`src/rtl/sseg_pkg.sv`:
```
// Shared constants for the seven-segment serial driver: segment table, blank code, FSM states.
package sseg_pkg;

  // Active-low {dp, g, f, e, d, c, b, a} codes for nibbles 0..F, dp off.
  localparam logic [7:0] SegTable [16] = '{
    8'hC0, 8'hF9, 8'hA4, 8'hB0, 8'h99, 8'h92, 8'h82, 8'hF8,
    8'h80, 8'h90, 8'h88, 8'h83, 8'hC6, 8'hA1, 8'h86, 8'h8E
  };

  // All segments and the decimal point dark.
  localparam logic [7:0] BlankCode = 8'hFF;

  typedef enum logic {
    StIdle  = 1'b0,
    StShift = 1'b1
  } state_e;

endpackage

```
`src/rtl/sseg_dev_hex7seg.sv`:
```
// One digit of the frame: nibble to active-low segment byte with decimal point and blanking.
module hex7seg
  import sseg_pkg::*;
(
  input  logic [3:0] nibble,
  input  logic       dp,
  input  logic       blank,
  output logic [7:0] seg
);

  // Blanking wins over the decimal point.
  always_comb begin
    seg = SegTable[nibble];
    if (dp) begin
      seg[7] = 1'b0;
    end
    if (blank) begin
      seg = BlankCode;
    end
  end

endmodule

```
`src/rtl/sseg_dev.sv`:
```
// Serial driver for an 8-digit seven-segment display behind a 74HC164-style shift chain.
// A rising edge on Start shifts a 64-bit frame out MSB first, then re-enables the display.
module sseg_dev
  import sseg_pkg::*;
#(
  parameter int unsigned HALF_PERIOD = 1
) (
  input  logic        clk,
  input  logic        rstn,
  input  logic        Start,
  input  logic        flash,
  input  logic [31:0] Hexs,
  input  logic [7:0]  point,
  input  logic [7:0]  LES,
  output logic        seg_clk,
  output logic        seg_clrn,
  output logic        seg_sout,
  output logic        SEG_PEN
);

  localparam int unsigned HcW = (HALF_PERIOD > 1) ? $clog2(HALF_PERIOD) : 1;
  localparam logic [HcW-1:0] HcLast = HcW'(HALF_PERIOD - 1);

  logic [1:0]     sync_q;
  logic           prev_q;
  logic [1:0]     settle_q;
  logic           go_q;
  logic [63:0]    frame_d;
  logic [63:0]    frame_q;
  logic [5:0]     bit_cnt_q;
  logic [HcW-1:0] half_cnt_q;
  logic           seg_clk_q;
  logic           pen_q;
  state_e         state_q;

  // Synchronize Start and emit a one-cycle go pulse on its rising edge. Edges are ignored until
  // the pipeline has refilled after reset, so a Start already high at release never fires.
  always_ff @(posedge clk or negedge rstn) begin
    if (!rstn) begin
      sync_q   <= 2'b00;
      prev_q   <= 1'b0;
      settle_q <= 2'd0;
      go_q     <= 1'b0;
    end else begin
      sync_q <= {sync_q[0], Start};
      prev_q <= sync_q[1];
      if (settle_q != 2'd3) begin
        settle_q <= settle_q + 2'd1;
      end
      go_q <= (settle_q == 2'd3) & sync_q[1] & ~prev_q;
    end
  end

  // Digit i occupies frame bits [8i+7:8i]; digit 7 goes out first.
  for (genvar i = 0; i < 8; i++) begin : g_digit
    hex7seg u_hex7seg (
      .nibble (Hexs[4*i +: 4]),
      .dp     (point[i]),
      .blank  (LES[i] & flash),
      .seg    (frame_d[8*i +: 8])
    );
  end

  // Frame FSM: latch on go, then shift each bit low-half/high-half on seg_clk.
  always_ff @(posedge clk or negedge rstn) begin
    if (!rstn) begin
      state_q    <= StIdle;
      frame_q    <= '0;
      bit_cnt_q  <= '0;
      half_cnt_q <= '0;
      seg_clk_q  <= 1'b0;
      pen_q      <= 1'b0;
    end else begin
      case (state_q)
        StIdle: begin
          if (go_q) begin
            frame_q    <= frame_d;
            bit_cnt_q  <= 6'd63;
            half_cnt_q <= '0;
            seg_clk_q  <= 1'b0;
            pen_q      <= 1'b0;
            state_q    <= StShift;
          end
        end
        StShift: begin
          if (half_cnt_q != HcLast) begin
            half_cnt_q <= half_cnt_q + HcW'(1);
          end else begin
            half_cnt_q <= '0;
            if (!seg_clk_q) begin
              seg_clk_q <= 1'b1;
            end else begin
              // Data only moves as seg_clk falls, so it is stable across every rising edge.
              seg_clk_q <= 1'b0;
              if (bit_cnt_q == 6'd0) begin
                pen_q   <= 1'b1;
                state_q <= StIdle;
              end else begin
                bit_cnt_q <= bit_cnt_q - 6'd1;
                frame_q   <= {frame_q[62:0], 1'b0};
              end
            end
          end
        end
        default: state_q <= StIdle;
      endcase
    end
  end

  assign seg_clk  = seg_clk_q;
  assign seg_sout = frame_q[63];
  assign SEG_PEN  = pen_q;
  assign seg_clrn = rstn;

endmodule

```
`config.mk`:
```
export PLATFORM = ihp-sg13g2
export DESIGN_NAME = sseg_dev
export DESIGN_NICKNAME = d
export VERILOG_FILES = /design/src/rtl/sseg_pkg.sv /design/src/rtl/sseg_dev_hex7seg.sv /design/src/rtl/sseg_dev.sv
export SDC_FILE = /design/constraint.sdc
export NUM_CORES = 1
export LEC_CHECK = 0
export BUFFER_PORTS_ARGS = -buffer_cell sg13g2_buf_2
export CAP_MARGIN = 20
export CELL_PAD_IN_SITES_DETAIL_PLACEMENT = 0
export CELL_PAD_IN_SITES_GLOBAL_PLACEMENT = 1
export CORE_MARGIN = 25
export CORE_UTILIZATION = 35
export CTS_CLUSTER_SIZE = 4
export DETAILED_ROUTE_END_ITERATION = 10
export GPL_TIMING_DRIVEN = 0
export HOLD_SLACK_MARGIN = 0.1
export PLACE_DENSITY_LB_ADDON = 0.1
export SLEW_MARGIN = 20
export SYNTH_ARGS = -nofsm -noshare
export SYNTH_HDL_FRONTEND = slang
export SYNTH_HIERARCHICAL = 1
export SYNTH_SLANG_ARGS = --single-unit
```
`constraint.sdc`:
```
create_clock -name clk -period 2.3 [get_ports clk]
set_clock_uncertainty 0.2 [all_clocks]
set_input_delay 0.345 -clock clk [delete_from_list [all_inputs] [get_ports clk]]
set_output_delay 0.345 -clock clk [all_outputs]
set_load 0.03 [all_outputs]
```
-- Yosys cells after proc, flatten, opt, wreduce, memory -nomap -nowiden
Memories as Yosys holds them, arrays and structs flattened.
Index checks and enable logic that the tools add are counted.
- input port bits: 52
- output and inout bits: 4
- bits in writable memories: 0
- bits in read-only memories: 1024
- memories kept: 8
- bits in latches: 0
- logic and storage cells: 117
- flip-flop bits (word level): 80
- reduce and logical (&&, ||, !) cells: 4
- $mul: 0
- order comparisons: 8
- equal/unequal tests: 7
- divide/modulo/power cells: 0
- add/sub/neg operators: 3
- multiplexer cells: 57
- bitwise operators: 20
- shift operators: 0
- memories (memory ; words ; bits a word ; rd ports ; clocked after memory_dff ; wr ports ; line ; RTL):
    (no name shown) ; 16 ; 8 ; 1 ; 0 ; 0 ; sseg_dev_hex7seg.sv:13 ; seg = SegTable[nibble];
    (no name shown) ; 16 ; 8 ; 1 ; 0 ; 0 ; sseg_dev_hex7seg.sv:13 ;
    (no name shown) ; 16 ; 8 ; 1 ; 0 ; 0 ; sseg_dev_hex7seg.sv:13 ;
    (no name shown) ; 16 ; 8 ; 1 ; 0 ; 0 ; sseg_dev_hex7seg.sv:13 ;
    (no name shown) ; 16 ; 8 ; 1 ; 0 ; 0 ; sseg_dev_hex7seg.sv:13 ;
    (no name shown) ; 16 ; 8 ; 1 ; 0 ; 0 ; sseg_dev_hex7seg.sv:13 ;
    +2 memories ; -- ; -- ; -- ; -- ; -- ; -- ;
- operators with widths (operator ; count):
    $mux W64 ; 4
    $mux W8 ; 24
    $pmux W64 S2 ; 1
    $ge A5 B5 Y1 const B ; 8
    $not A4 Y5 ; 8
    $mux W6 ; 4
    $mux W1 ; 19
    $pmux W6 S2 ; 1
    $and A1 B1 Y1 ; 10
    $ne A2 B2 Y1 const B ; 5
    $pmux W1 S2 ; 4
    $reduce_and A4 Y1 ; 2
    $logic_not A6 Y1 ; 1
    $sub A6 B1 Y6 const B ; 1
    $add A2 B1 Y2 const B ; 1
    $eq A2 B2 Y1 const B ; 1
    $ne A2 B1 Y1 const B ; 1
    $not A1 Y1 ; 2
    $reduce_and A2 Y1 ; 1
    $add A1 B1 Y1 const B ; 1

-- Logic depth before layout (Yosys ltp)
Gate-level depths: netlist of run 1.
- word-level depth: 8
- gate-level depth with buffers: 7
- gate-level depth less buffers: 6

-- Cells and area by module
Netlist of run 1, hierarchy kept.
- modules (own cells, without submodules) (module ; cells each ; seq. area each (µm²) ; area an instance (µm²) ; times used):
    sseg_dev ; 283 ; 3870.1 ; 7134.2 ; 1
    hex7seg (g_digit[3].u_hex7seg ...) ; 46 ; 0.0 ; 484.4 ; 5
    hex7seg (g_digit[0].u_hex7seg ...) ; 43 ; 0.0 ; 484.4 ; 2
    hex7seg (g_digit[2].u_hex7seg) ; 40 ; 0.0 ; 464.5 ; 1

-- Least setup slack after synthesis of run 1
No wires, ideal clock.
- kind: input-to-reg
- start point: in Hexs[8]
- end point: reg frame_q[17]
- library setup time: 122 ps
- cell stages on the path: 6
- arrival: 965 ps
- setup slack: 1013 ps
- buffers on the path: 1
- data required time: 1978 ps
- cells stage by stage: buf_16 mux2_1 a21o_1 a21o_1 mux2_1 mux2_1
- longest elaborated chain between the ends: 7
- RTL lines (what ; line ; RTL):
    start, declared ; sseg_dev.sv:12 ; input logic [31:0] Hexs,
    $not A4 Y5 (not written as such) ; sseg_dev_hex7seg.sv:13 ;
    $mem_v2 Z16 W8 ; -- ;
    $mux W8 (not written as such) (2 in series) ; sseg_dev_hex7seg.sv:13 ;
    $mux W8 ; sseg_dev_hex7seg.sv:17 ; if (blank) begin
    net frame_d[17] ; sseg_dev.sv:28 ; logic [63:0] frame_d;
    $mux W64 ; sseg_dev.sv:76 ; if (go_q) begin
    $pmux W64 S2 ; sseg_dev.sv:74 ; case (state_q)
    end signal, assigned ; sseg_dev.sv:77 ; frame_q <= frame_d;
    end signal, assigned ; sseg_dev.sv:100 ; frame_q <= {frame_q[62:0], 1'b0};
    end, declared ; sseg_dev.sv:29 ; logic [63:0] frame_q;
The timed path passes the listed nets, and every way through them passes these cells. The select of a mux whose other input is x is not followed.
A chain may end at the register's enable or synchronous reset.

-- Worst setup path after layout of run 1
- start point: reg state_q
- end point: reg frame_q[44]
- longest elaborated chain between the ends: 3
- elaborated cells between the ends (all ways): 7
- those cells by class: eq/ne: 4; mux: 1; bitwise: 1; reduce/logical: 1
- RTL lines (what ; line ; RTL):
    start, declared ; sseg_dev.sv:34 ; state_e state_q;
    start signal, assigned ; sseg_dev.sv:67 ; state_q <= StIdle;
    start signal, assigned ; sseg_dev.sv:82 ; state_q <= StShift;
    start signal, assigned ; sseg_dev.sv:97 ; state_q <= StIdle;
    $not A1 Y1 ; -- ;
    $ne A2 B2 Y1 (no source line) ; -- ;
    $reduce_and A4 Y1 (no source line) ; -- ;
Parallel ways exist; a longest one is shown, timed or not.

==> impl_metrics.py, run 1 <==
metrics = {
    "clocking": {
        "cts_inserted_buffers": 17,
        "cts_max_path_buffers": 2,
        "tritoncts": "built",
        "clock-sinks": 79,
        "root_buffer": "buf_8",
        "insertion_delay_ns": 0.30,
        "ctsHtreeMaxLevel": 4,
        "path_clk_slew_ns": 0.03,
    },
    "power": {
        "p_leak_nw": 1220,
        "ir_drop_v": 0.00370,
        "power.total_mw": 6.61,
        "power.density_nw_per_um2": 516,
    },
    "grt": {
        "grt_pass1_vias": 5135,
        "grt_pass1_wl_mm": 32.4,
        "grt_overflow": 0,
        "track_usage_pct": 5.36,
        "antenna_found_initial": 0,
        "grt_max_degree": 17,
    },
    "status": {
        "violations": "fanout limit",
        "status": "finished, violations left",
    },
    "final_layout": {
        "final_nets": 833,
        "final_util_pct": 41.7,
        "fillers": 1872,
        "layout_common_cells": "134 x mux2_1, 79 x dfrbpq_1, 69 x buf_1",
        "diodes": 0,
        "drive_gt1_share_pct": 17.7,
        "area_growth_syn_to_layout_pct": 16.6,
        "final_common_cell": "mux2_1",
    },
    "sta": {
        "slew_viol_final": 0,
        "finalSetupViolCount": 0,
        "fin_crit_sh_pct": 87.8,
        "tightest_slew_ns": 0.273,
        "timing.fmax_ghz": 0.495,
        "max_slew_margin_pct": 89.1,
        "tns_ns": 0,
        "drv_fanout": 1,
        "period_needed_ns": 2.02,
        "rsz0062_at_grt": "no",
        "hold_violations": 0,
    },
    "floorplan": {
        "start_util_pct": 35.8,
        "fp.dieH_um": 227,
        "design.core.area_um2": 30700,
        "die_x_um": 227,
        "die-area_um2": 51600,
        "ios": 56,
        "nWellTaps": 0,
        "num_rows": 46,
    },
    "synthesis": {
        "ys_ff_latch": 79,
        "syn_inst": 639,
        "syn_avg_cell_area_um2": 17.2,
        "synth-main-ff-cell": "dfrbpq_1",
        "yosysUniqueCellTypes": 36,
        "synth_area_um2": 11000,
        "synth_nets": 691,
        "synth_warnings": 11,
        "ys_seq_area_share_pct": 35.2,
    },
    "worst_setup_path": {
        "critical-path-max-stage-delay_ns": 0.24,
        "cp_max_fo": 8,
        "cp.required_ns": 2.28,
        "crit_type": "reg -> reg",
        "crit_buf_inv": 6,
        "cp_top_family": "buffers and inverters",
        "critPathSlowestCell": "buf_2",
        "cp-start-kind": "flop",
        "crit_chain": "buf_8 -> buf_1 -> and2_1 -> nor2_1 -> a21oi_2 -> buf_8 -> buf_2 -> buf_16 -> buf_1 -> mux2_1",
        "arrival_ns": 2.00,
        "endpoint_kind": "flop",
    },
    "detailed_routing": {
        "drt_iter0_drc": 220,
        "avgViaCountPerCell": 6.14,
        "wl_mm": 20.2,
        "dr.pass1.iters": 5,
        "vias": 4791,
        "drc": 0,
        "wl_per_cell_um": 25.8,
        "antenna_left": 0,
    },
    "placed_design": {
        "hpwl_mm": 15.9,
        "globalplace.congestion": 0.487,
        "io_buffers": 51,
    },
    "job": {
        "maxCapViolCount": 0,
    },
    "worst_hold_path": {
        "hp-class": "reg -> reg",
    },
}
Yosys cell counts, drive strengths merged (11+ instances only):
| cell | n | share of area (%) |
|---|---|---|
| mux2 | 134 | 22 |
| dfrbpq | 79 | 35 |
| o21ai | 64 | 5.3 |
| a21oi | 60 | 5.1 |
| buf | 48 | 11 |
| inv | 38 | 1.9 |
| nor2b | 36 | 3.3 |
| and2 | 33 | 2.8 |
| nor2 | 28 | 2.1 |
| nand2b | 26 | 2.2 |
| nand2 | 15 | 0.99 |
| nand3 | 12 | 0.99 |
| a221oi | 11 | 1.5 |
power by group:
group / switching (mW) / internal (mW)
sequential: 0.191 / 2.66
clock: 0.445 / 1.04
combinational: 0.801 / 1.47
worst reg2reg max path, stage by stage, from the launching register on:
cell and delay [ns]:
dfrbpq_1 0.19, buf_8 0.08, buf_1 0.20, and2_1 0.19, nor2_1 0.06, a21oi_2 0.09
buf_8 0.10, buf_2 0.24, buf_16 0.14, buf_1 0.21, mux2_1 0.22
routing by layer:
metal	global-route usage, %	routed length [µm]	up-vias
Metal1	-	-	2572
Metal2	13.5	11000	2172
Metal3	8.47	8960	47
Metal4	0	183	0
Metal5	0	0	-
cell type report:
class | instances | area [µm²] | share of cell area [%]
inverters | 38 | 212 | 1.66
clock buffers | 17 | 749 | 5.85
multi-input cells | 474 | 5720 | 44.6
plain buffers | 48 | 1190 | 9.29
flip-flops and latches | 79 | 3870 | 30.2
clock inverters | 1 | 5.44 | 0.0425
repair buffers | 123 | 1070 | 8.34
path summary, 6_finish.rpt:
kind | from | endpoint | slack, ns | cells after the start
max | state_q | frame_q[44] | 0.28 | 10
min | settle_q[1] | settle_q[1] | 0.11 | 1
max reg2reg | state_q | frame_q[44] | 0.28 | 10
min reg2reg | settle_q[1] | settle_q[1] | 0.11 | 1
max in group asynchronous | rstn | go_q | 0.84 | 5
min in group asynchronous | rstn | frame_q[55] | 0.24 | 2
per-stage QoR:
step	cells	hold WS, ns	cell area [µm²]	setup slack (ns)
finish	780	0.113	12800	0.280
detailed placement	753	-0.0142	11900	0.0150
floorplan	639	-0.0164	11000	1.01
global placement	690	-0.0135	11500	0.143
global route	780	0.126	12800	0.131
CTS	780	0.117	12800	0.223
kinds of logic (layout without fill, tap and decap cells):
kind of cell	count (synthesis)	in the layout	share of synthesized area, %
XOR/XNOR	6	6	0.792
buffers and inverters	86	227	12.8
AND/OR/NAND/NOR	180	180	15.2
AO/OA/AOI/OAI	154	154	13.9
multiplexers	134	134	22.1
flip-flops	79	79	35.2
registers in the layout, indices dropped and copies added (netlist names):
name,flops
frame_q,64
bit_cnt_q,6
settle_q,2
sync_q,2
SEG_PEN,1
go_q,1
prev_q,1
seg_clk,1
state_q,1
timing repair:
| item | in CTS | in global routing |
|---|---|---|
| setup buffers | 0 | 0 |
| gates resized for setup | 1 | 0 |
| hold buffers | 9 | 0 |
| endpoints found under the setup margin | 1 | 0 |
| hold endpoints to repair | 7 | 0 |
Note: power is estimated with default switching activity, not from simulation.
==> run 2, diff against run 1 <==
--- a/config.mk
+++ b/config.mk
@@ -19,5 +19,4 @@
 export SLEW_MARGIN = 20
 export SYNTH_ARGS = -nofsm -noshare
 export SYNTH_HDL_FRONTEND = slang
-export SYNTH_HIERARCHICAL = 1
 export SYNTH_SLANG_ARGS = --single-unit
==> impl_metrics.py, run 2 <==
metrics = {
    "sta": {
        "slew_viol_final": 0,
        "fin_crit_sh_pct": 86.6,
        "max_slew_margin_pct": 87.6,
        "finalSetupViolCount": 0,
        "tns_ns": 0,
        "hold_violations": 0,
        "timing.fmax_ghz": 0.502,
        "tightest_slew_ns": 0.312,
        "rsz0062_at_grt": "no",
        "drv_fanout": 1,
        "period_needed_ns": 1.99,
    },
    "placed_design": {
        "io_buffers": 45,
        "dp_cells": 853,
        "hpwl_mm": 20.5,
        "globalplace.congestion": 0.502,
    },
    "clocking": {
        "clock-sinks": 79,
        "root_buffer": "buf_8",
        "cts_resized": 0,
        "insertion_delay_ns": 0.29,
        "ctsHtreeMaxLevel": 4,
        "tritoncts": "built",
        "path_clk_slew_ns": 0.03,
        "cts_max_path_buffers": 2,
        "post-cts-setup-buffers": 0,
        "cts_hold_buf": 38,
        "cts_inserted_buffers": 17,
    },
    "worst_setup_path": {
        "r2r-end": "frame_q[35]",
        "cp.required_ns": 2.25,
        "arrival_ns": 1.95,
        "cp_max_fo": 8,
        "cp-start-kind": "flop",
        "r2r-start": "state_q",
        "endpoint_kind": "flop",
        "reg2reg_depth": 9,
        "rrSetupSlack_ns": 0.31,
        "crit_type": "reg -> reg",
    },
    "detailed_routing": {
        "drt_iter0_drc": 322,
        "avgViaCountPerCell": 6.46,
        "wl_metal3_mm": 12.5,
        "wl_per_cell_um": 29.1,
        "wl_mm": 26.5,
        "drc": 0,
        "wl_metal4_um": 483,
        "dr.pass1.iters": 4,
        "antenna_left": 0,
        "vias": 5876,
        "metal2Wirelength_mm": 13.5,
    },
    "synthesis": {
        "ys_seq_area_share_pct": 37.7,
        "synth_most_common_cell": "o21ai_1",
        "synthTopCellsByCount": "148 x o21ai_1, 79 x dfrbpq_1, 78 x nand2b_1",
        "yosys.area.top_type": "dfrbpq_1",
        "synth_nets": 787,
        "synth_top_area_share_pct": 37.7,
        "synthTopCellsByArea": "dfrbpq_1 38%, o21ai_1 13%, nand2b_1 6.9%",
        "synth_warnings": 1,
        "syn_inst": 735,
        "yosysUniqueCellTypes": 35,
        "ys_ff_latch": 79,
        "synth_area_um2": 10300,
        "synth-main-ff-cell": "dfrbpq_1",
        "syn_avg_cell_area_um2": 14.0,
    },
    "worst_hold_path": {
        "hold_end": "frame_q[33]",
        "holdPathStages": 2,
        "hold_path_startpoint": "frame_q[33]",
        "hp-class": "reg -> reg",
    },
    "floorplan": {
        "fp.dieH_um": 221,
        "start_util_pct": 36.1,
        "design.core.area_um2": 28400,
        "ios": 56,
        "num_rows": 44,
        "die_x_um": 221,
        "die-area_um2": 49000,
        "nWellTaps": 0,
    },
    "grt": {
        "grt_overflow": 0,
        "track_usage_pct": 7.33,
        "grt_pass1_vias": 6182,
        "grt_pass1_wl_mm": 41.2,
        "antenna_found_initial": 0,
        "grt_max_degree": 17,
    },
    "final_layout": {
        "top_regs": "frame_q x64, bit_cnt_q x6",
        "drive_gt1_share_pct": 11.0,
        "finalNonFillerCells": 909,
        "fillers": 1805,
        "multiInputGateArea_um2": 5370,
        "diodes": 0,
        "final_nets": 962,
        "area_growth_syn_to_layout_pct": 22.5,
        "largest_reg_flops": 64,
        "regMostFlops": "frame_q",
        "layout_common_cells": "148 x o21ai_1, 112 x buf_1, 79 x dfrbpq_1",
        "final_common_cell": "o21ai_1",
        "regArea_um2": 3870,
    },
    "power": {
        "power.total_mw": 6.54,
        "power.density_nw_per_um2": 519,
        "ir_drop_v": 0.0111,
        "p_leak_nw": 1060,
    },
    "job": {
        "maxCapViolCount": 0,
    },
    "status": {
        "violations": "fanout limit",
        "status": "finished, violations left",
    },
}
-- run 2: cell types whose count changed in the layout (fill, tap and decap cells not counted), sizes merged, moves of 18 or more --
cell         delta
a21oi          -25
o21ai          +84
nand2b         +53
nor3           +18
nand3          +21
dlygate4sd3    +29
buf            +28
and2           -23
mux2          -110
-- run 2: kinds of logic (layout without fill, tap and decap cells) --
kind of cell / count (synthesis) / after routing / share of synthesized area (%)
buf+inv: 120 / 294 / 10.1
mux: 25 / 25 / 4.61
compound gates: 235 / 235 / 22.7
flops: 79 / 79 / 37.7
simple gates: 274 / 274 / 24.6
xor+xnor: 2 / 2 / 0.283
-- run 2: metrics by stage --
step / setup slack (ns) / util [%] / area [µm²] / hold WS [ns]
detailed placement: 0.317 / 39.4 / 11200 / -0.0121
global placement: 0.144 / 37.6 / 10700 / -0.0127
global route: 0.164 / 44.3 / 12600 / 0.109
floorplan: 1.00 / - / 10300 / -0.0164
finish: 0.307 / 44.3 / 12600 / 0.0979
CTS: 0.309 / 44.3 / 12600 / 0.100
-- run 2: area by class of cell --
cell class / instances / share of cell area, %
multi-input combinational: 536 / 42.6
sequential: 79 / 30.7
timing repair buffer: 156 / 12.4
buffer: 72 / 6.17
clock buffer: 17 / 5.95
inverter: 48 / 2.08
clock inverter: 1 / 0.0432
-- run 2: layer usage --
metal	share of wire, %	GRT usage [%]	vias up
Metal1	-	-	2995
Metal5	0	0	-
Metal3	47	12.4	109
Metal2	51	17.4	2772
Metal4	1.8	0.0453	0
-- run 2: how the worst max path moves through the flow --
stage,startpoint,to,slack [ns]
after floorplan,flash,frame_q[12],1.00
after global placement,rstn,seg_clrn,0.14
after detailed placement,state_q,frame_q[51],0.32
after CTS,state_q,frame_q[51],0.31
after global routing,state_q,frame_q[51],0.16
final,state_q,frame_q[35],0.31
-- run 2: worst max-delay path, cell delays in order (launching register included) --
cell	delay, ns
dfrbpq_1	0.19
buf_8	0.08
buf_1	0.17
buf_2	0.14
buf_1	0.23
inv_1	0.23
buf_2	0.15
buf_1	0.17
nor4_1	0.22
a221oi_1	0.07
-- run 2: power breakdown --
| part | internal [mW] | switching (mW) | total, mW |
|---|---|---|---|
| Sequential | 2.69 | 0.177 | 2.86 |
| Clock | 1.04 | 0.459 | 1.50 |
| Combinational | 1.14 | 1.03 | 2.17 |
==> run 3, diff against run 2 <==
--- a/config.mk
+++ b/config.mk
@@ -13,7 +13,6 @@
 export CORE_UTILIZATION = 35
 export CTS_CLUSTER_SIZE = 4
 export DETAILED_ROUTE_END_ITERATION = 10
-export GPL_TIMING_DRIVEN = 0
 export HOLD_SLACK_MARGIN = 0.1
 export PLACE_DENSITY_LB_ADDON = 0.1
 export SLEW_MARGIN = 20
==> impl_metrics.py, run 3 (synthesized netlist as in run 2, its figures left out) <==
metrics = {
    "clocking": {
        "cts_resized": 0,
        "clock-sinks": 79,
        "tritoncts": "built",
        "insertion_delay_ns": 0.30,
        "cts_max_path_buffers": 2,
        "ctsHtreeMaxLevel": 4,
        "root_buffer": "buf_8",
        "cts_inserted_buffers": 17,
        "path_clk_slew_ns": 0.03,
    },
    "power": {
        "ir_drop_v": 0.00671,
        "clockPowerShare_pct": 24.0,
        "power.density_nw_per_um2": 520,
        "pwr-share-comb_pct": 29.7,
        "p_switching_mw": 1.56,
        "sw_frac_of_total_pct": 25.1,
        "internal_power_mw": 4.67,
        "p_seq_share_pct": 46.4,
        "p_leak_nw": 1090,
        "power.total_mw": 6.23,
    },
    "final_layout": {
        "regMostFlops": "frame_q",
        "largest_reg_flops": 64,
        "top_regs": "frame_q x64, bit_cnt_q x6",
        "design_area_um2": 12000,
        "layout_common_cells": "148 x o21ai_1, 86 x buf_1, 79 x dfrbpq_1",
        "area_growth_syn_to_layout_pct": 16.6,
        "final_nets": 914,
        "final_common_cell": "o21ai_1",
        "multiInputGateArea_um2": 5370,
        "drive_gt1_share_pct": 9.41,
        "regArea_um2": 3870,
        "fillers": 1812,
        "diodes": 0,
    },
    "worst_setup_path": {
        "critical-path-max-stage-delay_ns": 0.24,
        "cp.required_ns": 2.25,
        "endpoint_kind": "flop",
        "cp_top_family": "simple AND/OR/NAND/NOR gates",
        "critPathSlowestCell": "buf_1",
        "crit_buf_inv": 2,
        "arrival_ns": 1.57,
        "cp-start-kind": "flop",
        "cp_max_fo": 8,
        "crit_type": "reg -> reg",
        "cp-startpoint": "bit_cnt_q[1]",
        "path_common_cell": "buf_1",
        "r2r-start": "bit_cnt_q[1]",
        "crit_chain": "nor4_2 -> and3_1 -> buf_1 -> buf_1 -> nor3_1 -> a221oi_1",
    },
    "detailed_routing": {
        "dr.pass1.iters": 4,
        "drt_iter0_drc": 264,
        "vias": 5585,
        "antenna_left": 0,
        "wl_mm": 23.6,
        "wl_per_cell_um": 27.4,
        "drc": 0,
        "avgViaCountPerCell": 6.49,
    },
    "sta": {
        "fin_crit_sh_pct": 70.7,
        "period_needed_ns": 1.62,
        "slew_viol_final": 0,
        "finalSetupViolCount": 0,
        "timing.fmax_ghz": 0.615,
        "hold_ws_ns": 0.0950,
        "max_slew_margin_pct": 86.8,
        "tightest_slew_ns": 0.332,
        "tns_ns": 0,
        "rsz0062_at_grt": "no",
        "drv_fanout": 1,
        "hold_violations": 0,
    },
    "floorplan": {
        "design.core.area_um2": 28400,
        "die-area_um2": 49000,
        "num_rows": 44,
        "nWellTaps": 0,
        "die_x_um": 221,
        "fp.dieH_um": 221,
        "start_util_pct": 36.1,
        "ios": 56,
    },
    "worst_hold_path": {
        "hold_path_startpoint": "frame_q[27]",
        "hp-class": "reg -> reg",
    },
    "placed_design": {
        "place_area_um2": 10700,
        "hpwl_mm": 18.0,
        "globalplace.congestion": 0.503,
        "io_buffers": 55,
    },
    "grt": {
        "grt_overflow": 0,
        "grt_pass1_vias": 5703,
        "track_usage_pct": 6.50,
        "grt_max_degree": 17,
        "grt_pass1_wl_mm": 37.1,
        "antenna_found_initial": 0,
    },
    "status": {
        "status": "finished, violations left",
        "violations": "fanout limit",
    },
    "job": {
        "maxCapViolCount": 0,
    },
}
run 3: timing repair:
item / 4_1_cts / 5_1_grt
hold endpoints to repair: 33 / 1
hold buffers: 34 / 1
setup buffers: 0 / 0
run 3: cell type report:
class | instances | area share, %
clock buffer | 17 | 6.25
clock inverter | 1 | 0.0454
inverter | 48 | 2.18
multi-input combinational | 536 | 44.8
sequential | 79 | 32.3
timing repair buffer | 180 | 14.4
run 3: through the flow:
stage          worst slack [ns]  utilization, %  std cells
4_1_cts                   0.696            42.1        860
3_3_place_gp              0.715            37.5        808
5_1_grt                   0.509            42.2        861
3_5_place_dp              0.693            37.5        808
2_1_floorplan              1.00               -        735
6_report                  0.675            42.2        861
run 3: worst reg2reg max path, stage by stage, from the launching register on:
cell,delay (ns)
dfrbpq_1,0.23
nor4_2,0.19
and3_1,0.18
buf_1,0.21
buf_1,0.24
nor3_1,0.09
a221oi_1,0.15
run 3: path summary, 6_finish.rpt:
path                                endpoint  slack [ns]  cells past startpoint
worst max-delay path             frame_q[19]        0.68                      6
worst min-delay path             frame_q[27]         0.1                      2
worst max register to register   frame_q[19]        0.68                      6
worst min register to register   frame_q[27]         0.1                      2
max in group asynchronous            SEG_PEN        1.19                      4
min in group asynchronous       bit_cnt_q[3]        0.25                      2
run 3: metal layers:
layer | part of all wire [%] | track usage, % | wire length (µm) | vias to the layer above
Metal3 | 46 | 10.9 | 10900 | 89
Metal1 | - | - | - | 2887
Metal2 | 52 | 15.5 | 12300 | 2609
Metal4 | 1.7 | 0.118 | 391 | 0
Metal5 | 0 | 0 | 0 | -
run 3: power by group through the flow:
stage	combinational, mW	sequential, mW	clock, mW
CTS	1.85	2.89	1.51
detailed placement	1.61	2.91	0
global route	2.05	2.93	1.56
global placement	1.59	2.91	0
finish	1.85	2.89	1.49
floorplan	1.35	2.85	0
